### src/rtl/usr_pkg.sv
// usr_pkg: shared types and constants for the universal shift register.
//   MODE_*      : 2-bit manual operation codes applied while idle.
//   usr_state_e : burst controller state encoding.
package usr_pkg;

   localparam logic [1:0] MODE_HOLD = 2'b00;
   localparam logic [1:0] MODE_SHR  = 2'b01;
   localparam logic [1:0] MODE_SHL  = 2'b10;
   localparam logic [1:0] MODE_LOAD = 2'b11;

   typedef enum logic {
      IDLE  = 1'b0,
      BURST = 1'b1
   } usr_state_e;

endpackage

### src/rtl/usr_burst_ctrl.sv
// usr_burst_ctrl: burst sequencing for univ_shift_reg.
//   state | meaning
//   IDLE  | manual modes active; start launches a burst
//   BURST | register shifts right once per enabled cycle, WIDTH shifts total
// Ports:
//   clk, rst            : clock, async active-high reset
//   en, start           : clock enable, burst request
//   idle                : controller in IDLE (manual modes allowed)
//   burst_load          : this edge loads d and enters BURST
//   burst_shift         : this edge performs a burst shift
//   busy, done          : registered handshake outputs
module usr_burst_ctrl
   import usr_pkg::*;
#(
   parameter int WIDTH = 8
) (
   input  logic clk,
   input  logic rst,
   input  logic en,
   input  logic start,
   output logic idle,
   output logic burst_load,
   output logic burst_shift,
   output logic busy,
   output logic done
);

   localparam int CW = $clog2(WIDTH + 1);

   usr_state_e     state;
   logic [CW-1:0]  cnt;
   logic           last;

   assign idle        = (state == IDLE);
   assign burst_load  = en & idle & start;
   assign burst_shift = en & (state == BURST);
   assign last        = (cnt == CW'(WIDTH - 1));

   always_ff @(posedge clk or posedge rst) begin
      if (rst) begin
         state <= IDLE;
         cnt   <= '0;
         busy  <= 1'b0;
         done  <= 1'b0;
      end else begin
         // done is a single-cycle pulse: it clears on the next edge even with en low
         done <= burst_shift & last;
         if (burst_load) begin
            state <= BURST;
            cnt   <= '0;
            busy  <= 1'b1;
         end else if (burst_shift) begin
            if (last) begin
               state <= IDLE;
               cnt   <= '0;
               busy  <= 1'b0;
            end else begin
               cnt <= cnt + 1'b1;
            end
         end
      end
   end

endmodule

### src/rtl/univ_shift_reg.sv
// univ_shift_reg: WIDTH-bit universal shift register with hold / shift right /
// shift left / parallel load and an automatic LSB-first burst mode.
// Optional build macro: USR_ROTATE_EN -- shifts rotate instead of taking sin,
// so a completed burst leaves q equal to the loaded word.
// Ports:
//   clk, rst  : clock, async active-high reset (q <= RESET_VAL)
//   en        : clock enable; freezes all state when low
//   mode      : manual operation while idle (see usr_pkg MODE_*)
//   d, sin    : parallel load data, serial input
//   start     : burst request (has priority over mode)
//   q, sout   : register contents, serial output (q[0])
//   busy/done : burst in progress / one-cycle completion pulse
module univ_shift_reg
   import usr_pkg::*;
#(
   parameter int               WIDTH     = 8,
   parameter logic [WIDTH-1:0] RESET_VAL = {WIDTH{1'b0}}
) (
   input  logic             clk,
   input  logic             rst,
   input  logic             en,
   input  logic [1:0]       mode,
   input  logic [WIDTH-1:0] d,
   input  logic             sin,
   input  logic             start,
   output logic [WIDTH-1:0] q,
   output logic             sout,
   output logic             busy,
   output logic             done
);

   logic             idle;
   logic             burst_load;
   logic             burst_shift;
   logic [WIDTH-1:0] q_shr;
   logic [WIDTH-1:0] q_shl;
   logic [WIDTH-1:0] q_nxt;

   usr_burst_ctrl #(.WIDTH(WIDTH)) u_ctrl (
      .clk         (clk),
      .rst         (rst),
      .en          (en),
      .start       (start),
      .idle        (idle),
      .burst_load  (burst_load),
      .burst_shift (burst_shift),
      .busy        (busy),
      .done        (done)
   );

`ifdef USR_ROTATE_EN
   assign q_shr = {q[0], q[WIDTH-1:1]};
   assign q_shl = {q[WIDTH-2:0], q[WIDTH-1]};
`else
   assign q_shr = {sin, q[WIDTH-1:1]};
   assign q_shl = {q[WIDTH-2:0], sin};
`endif

   always_comb begin
      q_nxt = q;
      if (burst_load) begin
         q_nxt = d;
      end else if (burst_shift) begin
         q_nxt = q_shr;
      end else if (en && idle) begin
         case (mode)
            MODE_SHR:  q_nxt = q_shr;
            MODE_SHL:  q_nxt = q_shl;
            MODE_LOAD: q_nxt = d;
            default:   q_nxt = q;
         endcase
      end
   end

   always_ff @(posedge clk or posedge rst) begin
      if (rst) q <= RESET_VAL;
      else     q <= q_nxt;
   end

   assign sout = q[0];

endmodule

### config.mk
export PLATFORM = ihp-sg13g2
export DESIGN_NAME = univ_shift_reg
export DESIGN_NICKNAME = d
export VERILOG_FILES = /design/src/rtl/usr_pkg.sv /design/src/rtl/usr_burst_ctrl.sv /design/src/rtl/univ_shift_reg.sv
export SDC_FILE = /design/constraint.sdc
export NUM_CORES = 1
export LEC_CHECK = 0
export BUFFER_PORTS_ARGS = -buffer_cell sg13g2_buf_4
export CORE_AREA = 18 18 81 84
export DETAILED_ROUTE_END_ITERATION = 6
export DIE_AREA = 0 0 99 102
export HOLD_SLACK_MARGIN = 0.15
export PLACE_DENSITY = 0.73
export RECOVER_POWER = 50
export SETUP_SLACK_MARGIN = 0.05
export SYNTH_ARGS = -nofsm -noshare
export SYNTH_HDL_FRONTEND = slang
export SYNTH_SLANG_ARGS = --single-unit
### constraint.sdc
create_clock -name clk -period 2.6 [get_ports clk]
set_input_delay 0.52 -clock clk [delete_from_list [all_inputs] [get_ports clk]]
set_output_delay 0.52 -clock clk [all_outputs]
set_load 0.02 [all_outputs]
Yosys cells after proc, flatten, opt, wreduce, memory -nomap -nowiden --
Cells that the tools add are included.
Operators by class: mux-type cells 10, equal/unequal tests 4, reduce and logical (&&, ||, !) cells 7, $add $sub $neg 1, bitwise logic cells 5
Operators by type and width (count):
- $mux 8 | 3
- $pmux 8 s3 | 1
- $mux 4 | 3
- $reduce_bool 5->1 | 1
- $add 4x1->4 const B | 1
- $and 1x1->1 | 4
- $eq 2x2->1 const B | 2
- $eq 4x3->1 const B | 1
- $reduce_and 2->1 | 2
- $reduce_bool 2->1 | 2
- $mux 1 | 3
- $reduce_bool 3->1 | 1
- $eq 2x1->1 const B | 1
- $logic_and 1x1->1 | 1
- $not 1->1 | 1
Word-level totals: flip-flop bits (word level) 14, output and inout port bits 11, logic and storage cells 31, bits of input ports 15

Longest topological paths before layout --
Gate-level depths: netlist (run 1).
depth in word-level cells 5, mapped depth 5, gate-level depth less buffers 4

Cells and area by module --
A second synthesis (run 1) with hierarchy kept.
Unflattened totals: cells, all modules 92, area total of the unflattened synthesis 1516.5 sq um
Modules (own cells, without submodules):
- univ_shift_reg | instances 1, sequential area each 391.9 sq um, area each 995.8 sq um, cells an instance 64
- usr_burst_ctrl | instances 1, sequential area each 293.9 sq um, area each 520.7 sq um, cells an instance 28

Worst setup path before layout (run 1) --
Ideal clock, no wire load.
path type in2reg, start in mode[0], end reg q[1], setup time 0.119 ns, arrival 1.086 ns, data required time 2.481 ns, cell stages on the path 5, path buffers 1, path slack 1.395 ns, cells stage by stage buf_16 -> nor4_2 -> nand2b_2 -> o21ai_1 -> a21o_1
On the way: cells in the longest elaborated chain, start to end 5, elaborated cells on any way between the ends 9, classes of those cells 3 x eq/ne; 4 x mux; 2 x reduce/logical
Ends and longest elaborated chain:
- start: declaration | line univ_shift_reg.sv:22 | input logic [1:0] mode,
- $eq 2x2->1 or $eq 2x1->1 (tied branches) | line univ_shift_reg.sv:66 | case (mode)
- $pmux 8 s3 | line univ_shift_reg.sv:66
- $mux 8 | line univ_shift_reg.sv:65 | end else if (en && idle) begin
- $mux 8 | line univ_shift_reg.sv:63 | end else if (burst_shift) begin
- $mux 8 | line univ_shift_reg.sv:61 | if (burst_load) begin
- end signal: assignment | line univ_shift_reg.sv:77 | else q <= q_nxt;
- end: declaration | line univ_shift_reg.sv:26 | output logic [WIDTH-1:0] q,
Several ways; a longest one is shown, not always the timed one. The select of a mux whose other input is x is not followed. A chain may end at the register's enable or synchronous reset.

Worst setup path after layout (run 1) --
start in en, end reg q[3]
On the way: cells in the longest elaborated chain, start to end 4, elaborated cells on any way between the ends 9, classes of those cells 2 x mux; 3 x bitwise; 4 x reduce/logical
Ends and longest elaborated chain:
- start: declaration | line univ_shift_reg.sv:21 | input logic en,
- $and 1x1->1 (2 in a row) | line usr_burst_ctrl.sv:35 | assign burst_load = en & idle & start;
- $reduce_bool 5->1 (no source line) or $reduce_bool 3->1 (tied branches)
- $reduce_and 2->1 (no source line)
Several ways; a longest one is shown, not always the timed one.

==> results of run 1 <==
[logic make-up (layout without fill, tap and decap cells)]
kind of cell / Yosys count / in the layout / synth area share [%]
muxes: 4 / 4 / 4.46
buffers and inverters: 20 / 49 / 13.3
and+or+nand+nor: 26 / 26 / 15.5
AOI/OAI and AO/OA: 41 / 41 / 24.6
DFF: 14 / 14 / 42.1
[per-stage QoR]
stage	setup slack (ns)	std cells	instance area, sq um
floorplan	1.39	105	1630
global placement	1.19	131	1900
detailed placement	1.16	131	1900
CTS	1.36	134	1930
global route	1.22	134	1920
finish	1.26	134	1920
[power breakdown]
| group | switching, mW | internal [mW] |
|---|---|---|
| registers | 0.0490 | 0.392 |
| clock network | 0.0435 | 0.0233 |
| logic | 0.144 | 0.142 |
[worst register-to-register path: stages, from the launching register on]
cell and delay (ns):
dfrbpq_1 0.25, buf_1 0.17, inv_1 0.09, o21ai_1 0.14
a21oi_1 0.14, a22oi_1 0.11
[layout make-up]
type | count | share of cell area [%]
Sequential cell | 14 | 35.8
Inverter | 14 | 3.97
Clock buffer | 3 | 1.42
Timing Repair Buffer | 32 | 21.2
Multi-Input combinational cell | 71 | 37.7
[cell usage after synthesis]
master	instances
buf_2	2
buf_16	2
a21oi_1	17
nand2_1	6
or3_2	1
mux2_1	4
a22oi_1	7
a21o_1	3
dfrbpq_1	14
nor2_1	5
nor3_1	1
nand2_2	1
a221oi_1	1
or2_1	1
buf_8	1
inv_1	14
buf_1	1
nand3b_1	3
o21ai_1	13
nand2b_2	1
nor2b_1	3
nand3_1	1
nor4_2	1
nand2b_1	2
[state kept, by name, summed over array words and instances, names as in the netlist]
signal and cells:
u_ctrl.done 1, q 8, u_ctrl.state 1, u_ctrl.cnt 4
[layer usage]
metal	track usage, %	wire length [um]
Metal2	13.6	1800
Metal3	6.87	1270
Metal4	0	133
Metal5	0	0
[how the worst max path moves through the flow]
stage,start,to,cells past startpoint
floorplan,mode[0],q[1],5
global placement,en,q[1],6
finish,en,q[3],6
global route,en,q[4],6
detailed placement,mode[1],q[1],6
CTS,mode[1],q[1],6
==> run_summary.xml, run 1 <==
<?xml version="1.0" encoding="UTF-8"?>
<metrics>
  <group name="setup_path">
    <metric name="crit_path_cell_trace" unit="">buf_1 -&gt; buf_1 -&gt; nand2_1 -&gt; nand2_1 -&gt; mux2_1 -&gt; a21o_1</metric>
    <metric name="critical_path.reg2reg.endpoint" unit="">q[7]</metric>
    <metric name="cpMaxStageDelayCell" unit="">nand2_1</metric>
    <metric name="worstSetupPathType" unit="">in2reg</metric>
    <metric name="worstRegToRegCells" unit="">5</metric>
    <metric name="start_kind" unit="">input port</metric>
    <metric name="critical_register_to_register_path_startpoint" unit="">u_ctrl.state</metric>
    <metric name="crit_family" unit="">simple AND/OR/NAND/NOR gates</metric>
    <metric name="crit_arrival" unit="ns">1.41</metric>
    <metric name="setup.worst_path.end_class" unit="">flip-flop</metric>
    <metric name="cp_num_buf_inv" unit="">2</metric>
    <metric name="reg2reg_setup_slack" unit="ns">1.57</metric>
    <metric name="worst-path-max-fanout" unit="">7</metric>
    <metric name="critical_path_required" unit="ns">2.67</metric>
    <metric name="max_stage_delay" unit="ns">0.19</metric>
  </group>
  <group name="cells_and_area">
    <metric name="fill_cells" unit="">245</metric>
    <metric name="final_core_util" unit="%">47.8</metric>
    <metric name="mostFrequentLayoutCell" unit="">buf_4</metric>
    <metric name="footprint_of_the_multi_input_gates" unit="sq um">722</metric>
    <metric name="final-seq-area" unit="sq um">686</metric>
    <metric name="syn_to_final_growth" unit="%">17.8</metric>
    <metric name="layout-drive-gt1-share" unit="%">21.6</metric>
    <metric name="antenna-diode-count" unit="">0</metric>
    <metric name="mostFrequentLayoutCells" unit="">buf_4, a21oi_1, inv_1, dfrbpq_1, o21ai_1</metric>
    <metric name="design.final.nets" unit="">151</metric>
  </group>
  <group name="floorplanning">
    <metric name="core.rowCount" unit="">17</metric>
    <metric name="taps" unit="">0</metric>
    <metric name="floorplan.die.width" unit="um">99</metric>
    <metric name="io_pins" unit="">26</metric>
    <metric name="core_region_area" unit="sq um">4010</metric>
    <metric name="starting_density" unit="%">40.6</metric>
    <metric name="floorplan_die_area" unit="sq um">10100</metric>
    <metric name="die-height" unit="um">102</metric>
  </group>
  <group name="min_path">
    <metric name="hold-path-cell-count" unit="">1</metric>
    <metric name="hold_crit_endpoint" unit="">u_ctrl.done</metric>
    <metric name="hold_path_startpoint" unit="">u_ctrl.cnt[3]</metric>
    <metric name="path_category_of_the_worst_min_delay_check" unit="">reg2reg</metric>
  </group>
  <group name="place">
    <metric name="port_buffers" unit="">25</metric>
    <metric name="place_hpwl" unit="mm">2.59</metric>
    <metric name="gp_routability_congestion" unit="">0.457</metric>
  </group>
  <group name="synth">
    <metric name="part_of_the_yosys_area_used_for_sequential_elements" unit="%">42.1</metric>
    <metric name="synth_top_cell_area_share" unit="%">42.1</metric>
    <metric name="synthesis.yosys.warnings" unit="">1</metric>
    <metric name="syn-mean-instance-area" unit="sq um">15.5</metric>
    <metric name="synth.area.top_cells" unit="">dfrbpq_1, a21oi_1, o21ai_1, buf_16, inv_1</metric>
    <metric name="syn-cell-area" unit="sq um">1630</metric>
    <metric name="largest_area_contributor_in_the_netlist" unit="">dfrbpq_1</metric>
    <metric name="distinct_cell_type_count_after_synthesis" unit="">24</metric>
    <metric name="syn-instance-count" unit="">105</metric>
    <metric name="synth-seq-cells" unit="">14</metric>
    <metric name="synth.net_count" unit="">120</metric>
  </group>
  <group name="power_and_ir_drop">
    <metric name="p_total" unit="mW">0.794</metric>
    <metric name="worst_case_vdd_ir_drop" unit="mV">1.38</metric>
    <metric name="total_leakage_power" unit="nW">142</metric>
    <metric name="power.density" unit="nW/um^2">414</metric>
  </group>
  <group name="route">
    <metric name="drt-total-wl" unit="mm">3.21</metric>
    <metric name="drt-pass1-iter-count" unit="">4</metric>
    <metric name="route.vias.total" unit="">827</metric>
    <metric name="drt_first_iter_violations" unit="">61</metric>
    <metric name="routed_wire_length_per_instance" unit="um">23.9</metric>
    <metric name="vias_per_cell" unit="">6.17</metric>
    <metric name="drcViolationCount" unit="">0</metric>
    <metric name="ant_nets" unit="">0</metric>
  </group>
  <group name="clock_tree">
    <metric name="postCtsSetupBuffers" unit="">0</metric>
    <metric name="cts.path.max_buffers" unit="">2</metric>
    <metric name="tritoncts" unit="">built</metric>
    <metric name="postCtsResizedCells" unit="">0</metric>
    <metric name="clk-insertion-delay-late" unit="ns">0.18</metric>
    <metric name="cts_inserted_buffers" unit="">3</metric>
    <metric name="htree_num_levels" unit="">1</metric>
    <metric name="clock_tree.root_cell" unit="">buf_2</metric>
    <metric name="postCtsHoldBufs" unit="">0</metric>
    <metric name="clk_transition_reported_paths" unit="ns">0.08</metric>
    <metric name="clock-sinks" unit="">14</metric>
  </group>
  <group name="global_routing">
    <metric name="groute.usage.overall" unit="%">4.95</metric>
    <metric name="globalRoute.totalOverflow" unit="">0</metric>
    <metric name="first_global_vias" unit="">880</metric>
    <metric name="grt_max_degree" unit="">9</metric>
    <metric name="grt_pass1_wl" unit="mm">5.49</metric>
    <metric name="number_of_antenna_violations_at_the_first_check_in_global_routing" unit="">0</metric>
  </group>
  <group name="timing">
    <metric name="slew-limit-headroom" unit="%">89.1</metric>
    <metric name="total_negative_slack_for_setup_checks" unit="ns">0</metric>
    <metric name="setup_viol" unit="">0</metric>
    <metric name="post-route-min-period" unit="ns">1.34</metric>
    <metric name="achievable-frequency" unit="MHz">749</metric>
    <metric name="timing.final.crit_share" unit="%">51.4</metric>
    <metric name="drv_slew" unit="">0</metric>
    <metric name="whs" unit="ns">0.290</metric>
    <metric name="setup_repair_after_global_routing_missed_its_margin" unit="">false</metric>
    <metric name="drv_fanout" unit="">0</metric>
    <metric name="finalHoldViolations" unit="">0</metric>
    <metric name="skew" unit="ns">0.00242</metric>
    <metric name="worst-slew-pin-transition" unit="ns">0.273</metric>
  </group>
  <group name="run">
    <metric name="cap_violations" unit="">0</metric>
  </group>
  <group name="status">
    <metric name="outcome" unit="">finished, final reports clean</metric>
  </group>
</metrics>
Note: power is estimated with default switching activity, not from simulation.
==> run 2, diff against run 1 <==
- PLACE_DENSITY: 0.73 -> 0.76
- clock period: 2.6 -> 1.2 ns (I/O delays scaled with it)
==> run_summary.xml, run 2 (synthesized netlist as in run 1, its figures left out) <==
<?xml version="1.0" encoding="UTF-8"?>
<metrics>
  <group name="cells_and_area">
    <metric name="max_flop_register" unit="">q</metric>
    <metric name="final_area" unit="sq um">1900</metric>
    <metric name="mostFrequentLayoutCells" unit="">buf_4, a21oi_1, inv_1, dfrbpq_1, o21ai_1</metric>
    <metric name="mostFrequentLayoutCell" unit="">buf_4</metric>
    <metric name="design.final.nets" unit="">152</metric>
    <metric name="syn_to_final_growth" unit="%">16.9</metric>
    <metric name="final_core_util" unit="%">47.5</metric>
    <metric name="layout-drive-gt1-share" unit="%">19.3</metric>
    <metric name="layout_top_registers" unit="">q x8, u_ctrl.cnt x4</metric>
    <metric name="largest_reg_flops" unit="">8</metric>
    <metric name="antenna-diode-count" unit="">0</metric>
  </group>
  <group name="clock_tree">
    <metric name="postCtsResizedCells" unit="">0</metric>
    <metric name="clk_transition_reported_paths" unit="ns">0.08</metric>
    <metric name="postCtsSetupBuffers" unit="">0</metric>
    <metric name="cts.path.max_buffers" unit="">2</metric>
    <metric name="tritoncts" unit="">built</metric>
    <metric name="clock-sinks" unit="">14</metric>
    <metric name="cts_inserted_buffers" unit="">3</metric>
    <metric name="htree_num_levels" unit="">1</metric>
    <metric name="postCtsHoldBufs" unit="">0</metric>
    <metric name="clk-insertion-delay-late" unit="ns">0.18</metric>
    <metric name="clock_tree.root_cell" unit="">buf_2</metric>
  </group>
  <group name="floorplanning">
    <metric name="starting_density" unit="%">40.6</metric>
    <metric name="core_region_area" unit="sq um">4010</metric>
    <metric name="core.rowCount" unit="">17</metric>
    <metric name="taps" unit="">0</metric>
    <metric name="io_pins" unit="">26</metric>
    <metric name="floorplan_die_area" unit="sq um">10100</metric>
    <metric name="floorplan.die.width" unit="um">99</metric>
    <metric name="die-height" unit="um">102</metric>
  </group>
  <group name="route">
    <metric name="route.vias.total" unit="">805</metric>
    <metric name="routed_wire_length_per_instance" unit="um">23.9</metric>
    <metric name="ant_nets" unit="">0</metric>
    <metric name="vias_per_cell" unit="">5.96</metric>
    <metric name="drt_first_iter_violations" unit="">95</metric>
    <metric name="drt-pass1-iter-count" unit="">4</metric>
    <metric name="drt-total-wl" unit="mm">3.23</metric>
    <metric name="drcViolationCount" unit="">0</metric>
  </group>
  <group name="global_routing">
    <metric name="first_global_vias" unit="">839</metric>
    <metric name="globalRoute.totalOverflow" unit="">0</metric>
    <metric name="grtUsagemetal4" unit="%">0</metric>
    <metric name="grt.busiest_layer" unit="">Metal2</metric>
    <metric name="global_route.usage.metal2" unit="%">12.1</metric>
    <metric name="grt_pass1_wl" unit="mm">5.09</metric>
    <metric name="grt_max_degree" unit="">9</metric>
    <metric name="number_of_antenna_violations_at_the_first_check_in_global_routing" unit="">0</metric>
    <metric name="use_metal3" unit="%">6.95</metric>
    <metric name="groute.usage.overall" unit="%">4.64</metric>
  </group>
  <group name="timing">
    <metric name="skew" unit="ns">0.00878</metric>
    <metric name="drv_fanout" unit="">0</metric>
    <metric name="achievable-frequency" unit="MHz">986</metric>
    <metric name="worst-slew-pin-transition" unit="ns">0.271</metric>
    <metric name="total_negative_slack_for_setup_checks" unit="ns">0</metric>
    <metric name="setup_viol" unit="">0</metric>
    <metric name="drv_slew" unit="">0</metric>
    <metric name="slew-limit-headroom" unit="%">89.2</metric>
    <metric name="finalHoldViolations" unit="">0</metric>
    <metric name="whs" unit="ns">0.254</metric>
    <metric name="post-route-min-period" unit="ns">1.01</metric>
    <metric name="timing.final.crit_share" unit="%">84.5</metric>
    <metric name="setup_repair_after_global_routing_missed_its_margin" unit="">false</metric>
  </group>
  <group name="power_and_ir_drop">
    <metric name="worst_case_vdd_ir_drop" unit="mV">2.70</metric>
    <metric name="power_frac_seq" unit="%">56.6</metric>
    <metric name="total_leakage_power" unit="nW">139</metric>
    <metric name="comb_power_share" unit="%">34.9</metric>
    <metric name="cell_internal_pwr" unit="mW">1.18</metric>
    <metric name="power.switching" unit="mW">0.513</metric>
    <metric name="clkPwrFrac" unit="%">8.5</metric>
    <metric name="power.density" unit="nW/um^2">891</metric>
    <metric name="netSwitchingFraction" unit="%">30.3</metric>
  </group>
  <group name="place">
    <metric name="port_buffers" unit="">25</metric>
    <metric name="dpl-instance-area" unit="sq um">1920</metric>
    <metric name="place_hpwl" unit="mm">2.60</metric>
    <metric name="gp_routability_congestion" unit="">0.470</metric>
  </group>
  <group name="min_path">
    <metric name="path_category_of_the_worst_min_delay_check" unit="">in2reg</metric>
    <metric name="hold_path_startpoint" unit="">d[7]</metric>
  </group>
  <group name="setup_path">
    <metric name="reg2reg_setup_slack" unit="ns">0.19</metric>
    <metric name="start_kind" unit="">flip-flop</metric>
    <metric name="worstSetupPathType" unit="">reg2reg</metric>
    <metric name="critical_register_to_register_path_startpoint" unit="">u_ctrl.state</metric>
    <metric name="setup.worst_path.end_class" unit="">flip-flop</metric>
    <metric name="worst-path-max-fanout" unit="">7</metric>
    <metric name="crit_arrival" unit="ns">1.07</metric>
    <metric name="critical_path_required" unit="ns">1.26</metric>
    <metric name="critPathLaunch" unit="">u_ctrl.state</metric>
  </group>
  <group name="status">
    <metric name="outcome" unit="">finished, final reports clean</metric>
  </group>
  <group name="run">
    <metric name="cap_violations" unit="">0</metric>
  </group>
</metrics>
## run 2: path summary, 6_finish.rpt
| kind | cells past startpoint | end |
|---|---|---|
| setup / recovery | 5 | q[7] |
| hold / removal | 3 | q[7] |
| setup reg to reg | 5 | q[7] |
| hold reg to reg | 1 | u_ctrl.done |
| max in group asynchronous | 3 | u_ctrl.done |
| min in group asynchronous | 2 | q[6] |
## run 2: per-layer routing
metal	vias to the layer above	wire length, um
Metal3	11	1380
Metal1	432	-
Metal5	-	5
Metal2	360	1800
Metal4	2	42
## run 2: area by class of cell
cell class | count | area [sq um]
Clock buffer | 3 | 27.2
Fill cell | 262 | 2110
Inverter | 14 | 76.2
Multi-Input combinational cell | 71 | 722
Sequential cell | 14 | 686
Timing Repair Buffer | 33 | 392
## run 2: worst max-delay path, cell delays in order, from the launching register on
cell      delay, ns
dfrbpq_1       0.27
buf_1          0.17
inv_1          0.10
o21ai_1        0.14
a21oi_1        0.13
a22oi_1        0.09
## run 2: per-stage QoR
stage	total power, mW	instances	setup WS, ns
floorplan	1.38	105	0.210
global placement	1.59	132	0.176
CTS	1.74	135	0.166
global route	1.80	135	0.0723
detailed placement	1.61	132	0.170
finish	1.70	135	0.186
## run 2: power by group through the flow
stage               Clock, mW  Combinational (mW)  Sequential, mW
floorplan                   0               0.368            1.01
global placement            0               0.614           0.972
detailed placement          0               0.626           0.979
CTS                     0.150               0.630           0.965
global route            0.169               0.656           0.976
finish                  0.144               0.591           0.960
==> run 3, diff against run 2 <==
- ABC_AREA: default -> 1
- PLACE_DENSITY: 0.76 -> 0.74
- clock period: 1.2 -> 0.85 ns (I/O delays scaled with it)
==> run_summary.xml, run 3 <==
<?xml version="1.0" encoding="UTF-8"?>
<metrics>
  <group name="status">
    <metric name="outcome" unit="">finished, final reports clean</metric>
  </group>
  <group name="cells_and_area">
    <metric name="fill_cells" unit="">249</metric>
    <metric name="mostFrequentLayoutCell" unit="">nand2_1</metric>
    <metric name="layout-drive-gt1-share" unit="%">31.7</metric>
    <metric name="layout_top_registers" unit="">q x8, u_ctrl.cnt x4</metric>
    <metric name="syn_to_final_growth" unit="%">36.6</metric>
    <metric name="antenna-diode-count" unit="">0</metric>
    <metric name="mostFrequentLayoutCells" unit="">nand2_1, buf_4, buf_1</metric>
    <metric name="post_layout_nonfiller_instances" unit="">167</metric>
    <metric name="max_flop_register" unit="">q</metric>
    <metric name="largest_reg_flops" unit="">8</metric>
    <metric name="design.final.nets" unit="">183</metric>
  </group>
  <group name="place">
    <metric name="gp_routability_congestion" unit="">0.458</metric>
    <metric name="post-place-cells" unit="">156</metric>
    <metric name="place_hpwl" unit="mm">2.56</metric>
    <metric name="port_buffers" unit="">25</metric>
    <metric name="place_worst_setup_slack" unit="ns">-0.0512</metric>
  </group>
  <group name="timing">
    <metric name="worst-slew-pin-transition" unit="ns">0.230</metric>
    <metric name="setup_repair_after_global_routing_missed_its_margin" unit="">true</metric>
    <metric name="total_negative_slack_for_setup_checks" unit="ns">0</metric>
    <metric name="drv_fanout" unit="">0</metric>
    <metric name="post-route-min-period" unit="ns">0.848</metric>
    <metric name="finalHoldViolations" unit="">0</metric>
    <metric name="achievable-frequency" unit="MHz">1180</metric>
    <metric name="drv_slew" unit="">0</metric>
    <metric name="setup_viol" unit="">0</metric>
    <metric name="skew" unit="ns">0.0152</metric>
    <metric name="slew-limit-headroom" unit="%">90.8</metric>
    <metric name="worst_slack" unit="ns">0.00196</metric>
    <metric name="timing.final.crit_share" unit="%">99.8</metric>
  </group>
  <group name="synth">
    <metric name="synthesis.yosys.warnings" unit="">1</metric>
    <metric name="largest_area_contributor_in_the_netlist" unit="">dfrbpq_1</metric>
    <metric name="ys_dominant_reg_cell" unit="">dfrbpq_1</metric>
    <metric name="synth_top_cell_area_share" unit="%">43.5</metric>
    <metric name="syn-mean-instance-area" unit="sq um">13.4</metric>
    <metric name="synth.net_count" unit="">133</metric>
    <metric name="synth.area.top_cells" unit="">dfrbpq_1, nand2_1, nor2_1, nand3_1, nor2b_1</metric>
    <metric name="syn-instance-count" unit="">118</metric>
    <metric name="yosys-top-cells-count" unit="">nand2_1, nor2_1, dfrbpq_1</metric>
    <metric name="syn-cell-area" unit="sq um">1580</metric>
    <metric name="synthMostInstantiatedCell" unit="">nand2_1</metric>
    <metric name="part_of_the_yosys_area_used_for_sequential_elements" unit="%">43.5</metric>
    <metric name="synth-seq-cells" unit="">14</metric>
    <metric name="distinct_cell_type_count_after_synthesis" unit="">19</metric>
  </group>
  <group name="route">
    <metric name="drt-pass1-iter-count" unit="">4</metric>
    <metric name="vias_per_cell" unit="">5.44</metric>
    <metric name="drt-total-wl" unit="mm">3.33</metric>
    <metric name="drcViolationCount" unit="">0</metric>
    <metric name="routed_wire_length_per_instance" unit="um">19.9</metric>
    <metric name="drt_first_iter_violations" unit="">54</metric>
    <metric name="metal4WireLength" unit="um">216</metric>
    <metric name="routed.top_layer" unit="">Metal4</metric>
    <metric name="dr_wl_metal3" unit="mm">1.28</metric>
    <metric name="route.layer.metal2.wl" unit="mm">1.83</metric>
    <metric name="ant_nets" unit="">0</metric>
    <metric name="route.vias.total" unit="">908</metric>
  </group>
  <group name="global_routing">
    <metric name="grt_pass1_wl" unit="mm">5.31</metric>
    <metric name="globalRoute.totalOverflow" unit="">0</metric>
    <metric name="grt_max_degree" unit="">9</metric>
    <metric name="number_of_antenna_violations_at_the_first_check_in_global_routing" unit="">0</metric>
    <metric name="groute.usage.overall" unit="%">4.75</metric>
    <metric name="first_global_vias" unit="">943</metric>
  </group>
  <group name="setup_path">
    <metric name="setup.worst_path.end_class" unit="">flip-flop</metric>
    <metric name="critical_register_to_register_path_startpoint" unit="">u_ctrl.state</metric>
    <metric name="worstSetupPathType" unit="">reg2reg</metric>
    <metric name="crit_arrival" unit="ns">0.91</metric>
    <metric name="max_stage_delay" unit="ns">0.22</metric>
    <metric name="cpMaxStageDelayCell" unit="">dfrbpq_2</metric>
    <metric name="start_kind" unit="">flip-flop</metric>
    <metric name="cp_num_buf_inv" unit="">2</metric>
    <metric name="worst-path-max-fanout" unit="">8</metric>
    <metric name="crit_path_cell_trace" unit="">nand2_2 -&gt; buf_1 -&gt; buf_8 -&gt; nor3_1 -&gt; a21o_1</metric>
    <metric name="crit_family" unit="">simple AND/OR/NAND/NOR gates</metric>
    <metric name="critPathLaunch" unit="">u_ctrl.state</metric>
    <metric name="critical_path_required" unit="ns">0.92</metric>
  </group>
  <group name="clock_tree">
    <metric name="cts_inserted_buffers" unit="">3</metric>
    <metric name="clock_tree.root_cell" unit="">buf_2</metric>
    <metric name="clk-insertion-delay-late" unit="ns">0.19</metric>
    <metric name="clk_transition_reported_paths" unit="ns">0.09</metric>
    <metric name="postCtsHoldBufs" unit="">0</metric>
    <metric name="htree_num_levels" unit="">1</metric>
    <metric name="cts.path.max_buffers" unit="">2</metric>
    <metric name="clock-sinks" unit="">14</metric>
    <metric name="tritoncts" unit="">built</metric>
  </group>
  <group name="floorplanning">
    <metric name="starting_density" unit="%">39.3</metric>
    <metric name="floorplan_die_area" unit="sq um">10100</metric>
    <metric name="die-height" unit="um">102</metric>
    <metric name="taps" unit="">0</metric>
    <metric name="core.rowCount" unit="">17</metric>
    <metric name="floorplan.die.width" unit="um">99</metric>
    <metric name="core_region_area" unit="sq um">4010</metric>
    <metric name="io_pins" unit="">26</metric>
  </group>
  <group name="power_and_ir_drop">
    <metric name="worst_case_vdd_ir_drop" unit="mV">5.89</metric>
    <metric name="total_leakage_power" unit="nW">126</metric>
    <metric name="power.density" unit="nW/um^2">1100</metric>
  </group>
  <group name="min_path">
    <metric name="path_category_of_the_worst_min_delay_check" unit="">in2reg</metric>
    <metric name="hold_path_startpoint" unit="">d[2]</metric>
  </group>
  <group name="run">
    <metric name="cap_violations" unit="">0</metric>
  </group>
</metrics>
==> run 3: cell count changes after synthesis, sizes merged, moves of 9 or more <==
| cell | delta |
|---|---|
| a21oi | -11 |
| nand3 | +12 |
| inv | -9 |
| nor2 | +17 |
| o21ai | -10 |
| nand2 | +28 |
==> run 3: cell families after synthesis <==
group / count (synthesis) / synth area share (%)
buf+inv: 9 / 5.18
simple gates: 85 / 45.3
flops: 14 / 43.5
compound gates: 10 / 5.98
==> run 3: area by class of cell <==
type | instances | area (sq um) | share of cell area (%)
sequential | 14 | 688 | 31.9
multi-input combinational | 95 | 827 | 38.4
timing repair buffer | 49 | 575 | 26.7
clock buffer | 4 | 34.5 | 1.60
inverter | 5 | 29.0 | 1.35
==> run 3: path summary, 6_finish.rpt <==
kind,slack [ns],endpoint,cells past startpoint
max,0.002,u_ctrl.cnt[1],5
max reg2reg,0.002,u_ctrl.cnt[1],5
min,0.23,q[2],4
max in group asynchronous,0.22,u_ctrl.done,3
min in group asynchronous,0.34,q[5],2
min reg2reg,0.29,u_ctrl.done,1
==> run 3: metrics by stage <==
| step | cell area [sq um] | util [%] | hold slack (ns) | total power [mW] |
|---|---|---|---|---|
| after floorplan | 1580 | - | 0.243 | 1.75 |
| after global placement | 2020 | 50.5 | 0.258 | 2.09 |
| after detailed placement | 2020 | 50.5 | 0.257 | 2.10 |
| after CTS | 2100 | 52.5 | 0.206 | 2.35 |
| after global routing | 2150 | 53.7 | 0.218 | 2.52 |
| final | 2150 | 53.7 | 0.232 | 2.38 |
==> run 3: report_power, final <==
group	switching [mW]	internal [mW]
Combinational	0.430	0.434
Sequential	0.127	1.16
Clock	0.142	0.0844
Total	0.699	1.68
==> run 3: metal layers <==
| layer | track usage, % | up-vias |
|---|---|---|
| Metal4 | 0.235 | 0 |
| Metal2 | 12.6 | 395 |
| Metal5 | 0 | - |
| Metal1 | - | 484 |
| Metal3 | 6.73 | 29 |
==> run 3: timing repair <==
item / CTS / global route
setup endpoints to repair: 10 / 12
pin swaps: 3 / 1
hold endpoints to repair: 0 / 0
resized for setup: 4 / 4
setup buffers: 5 / 2
==> run 3: worst min-delay path, cell delays in order <==
cell and delay, ns:
buf_4 0.05, nor2b_1 0.07, nor2_1 0.05, a21oi_1 0.06
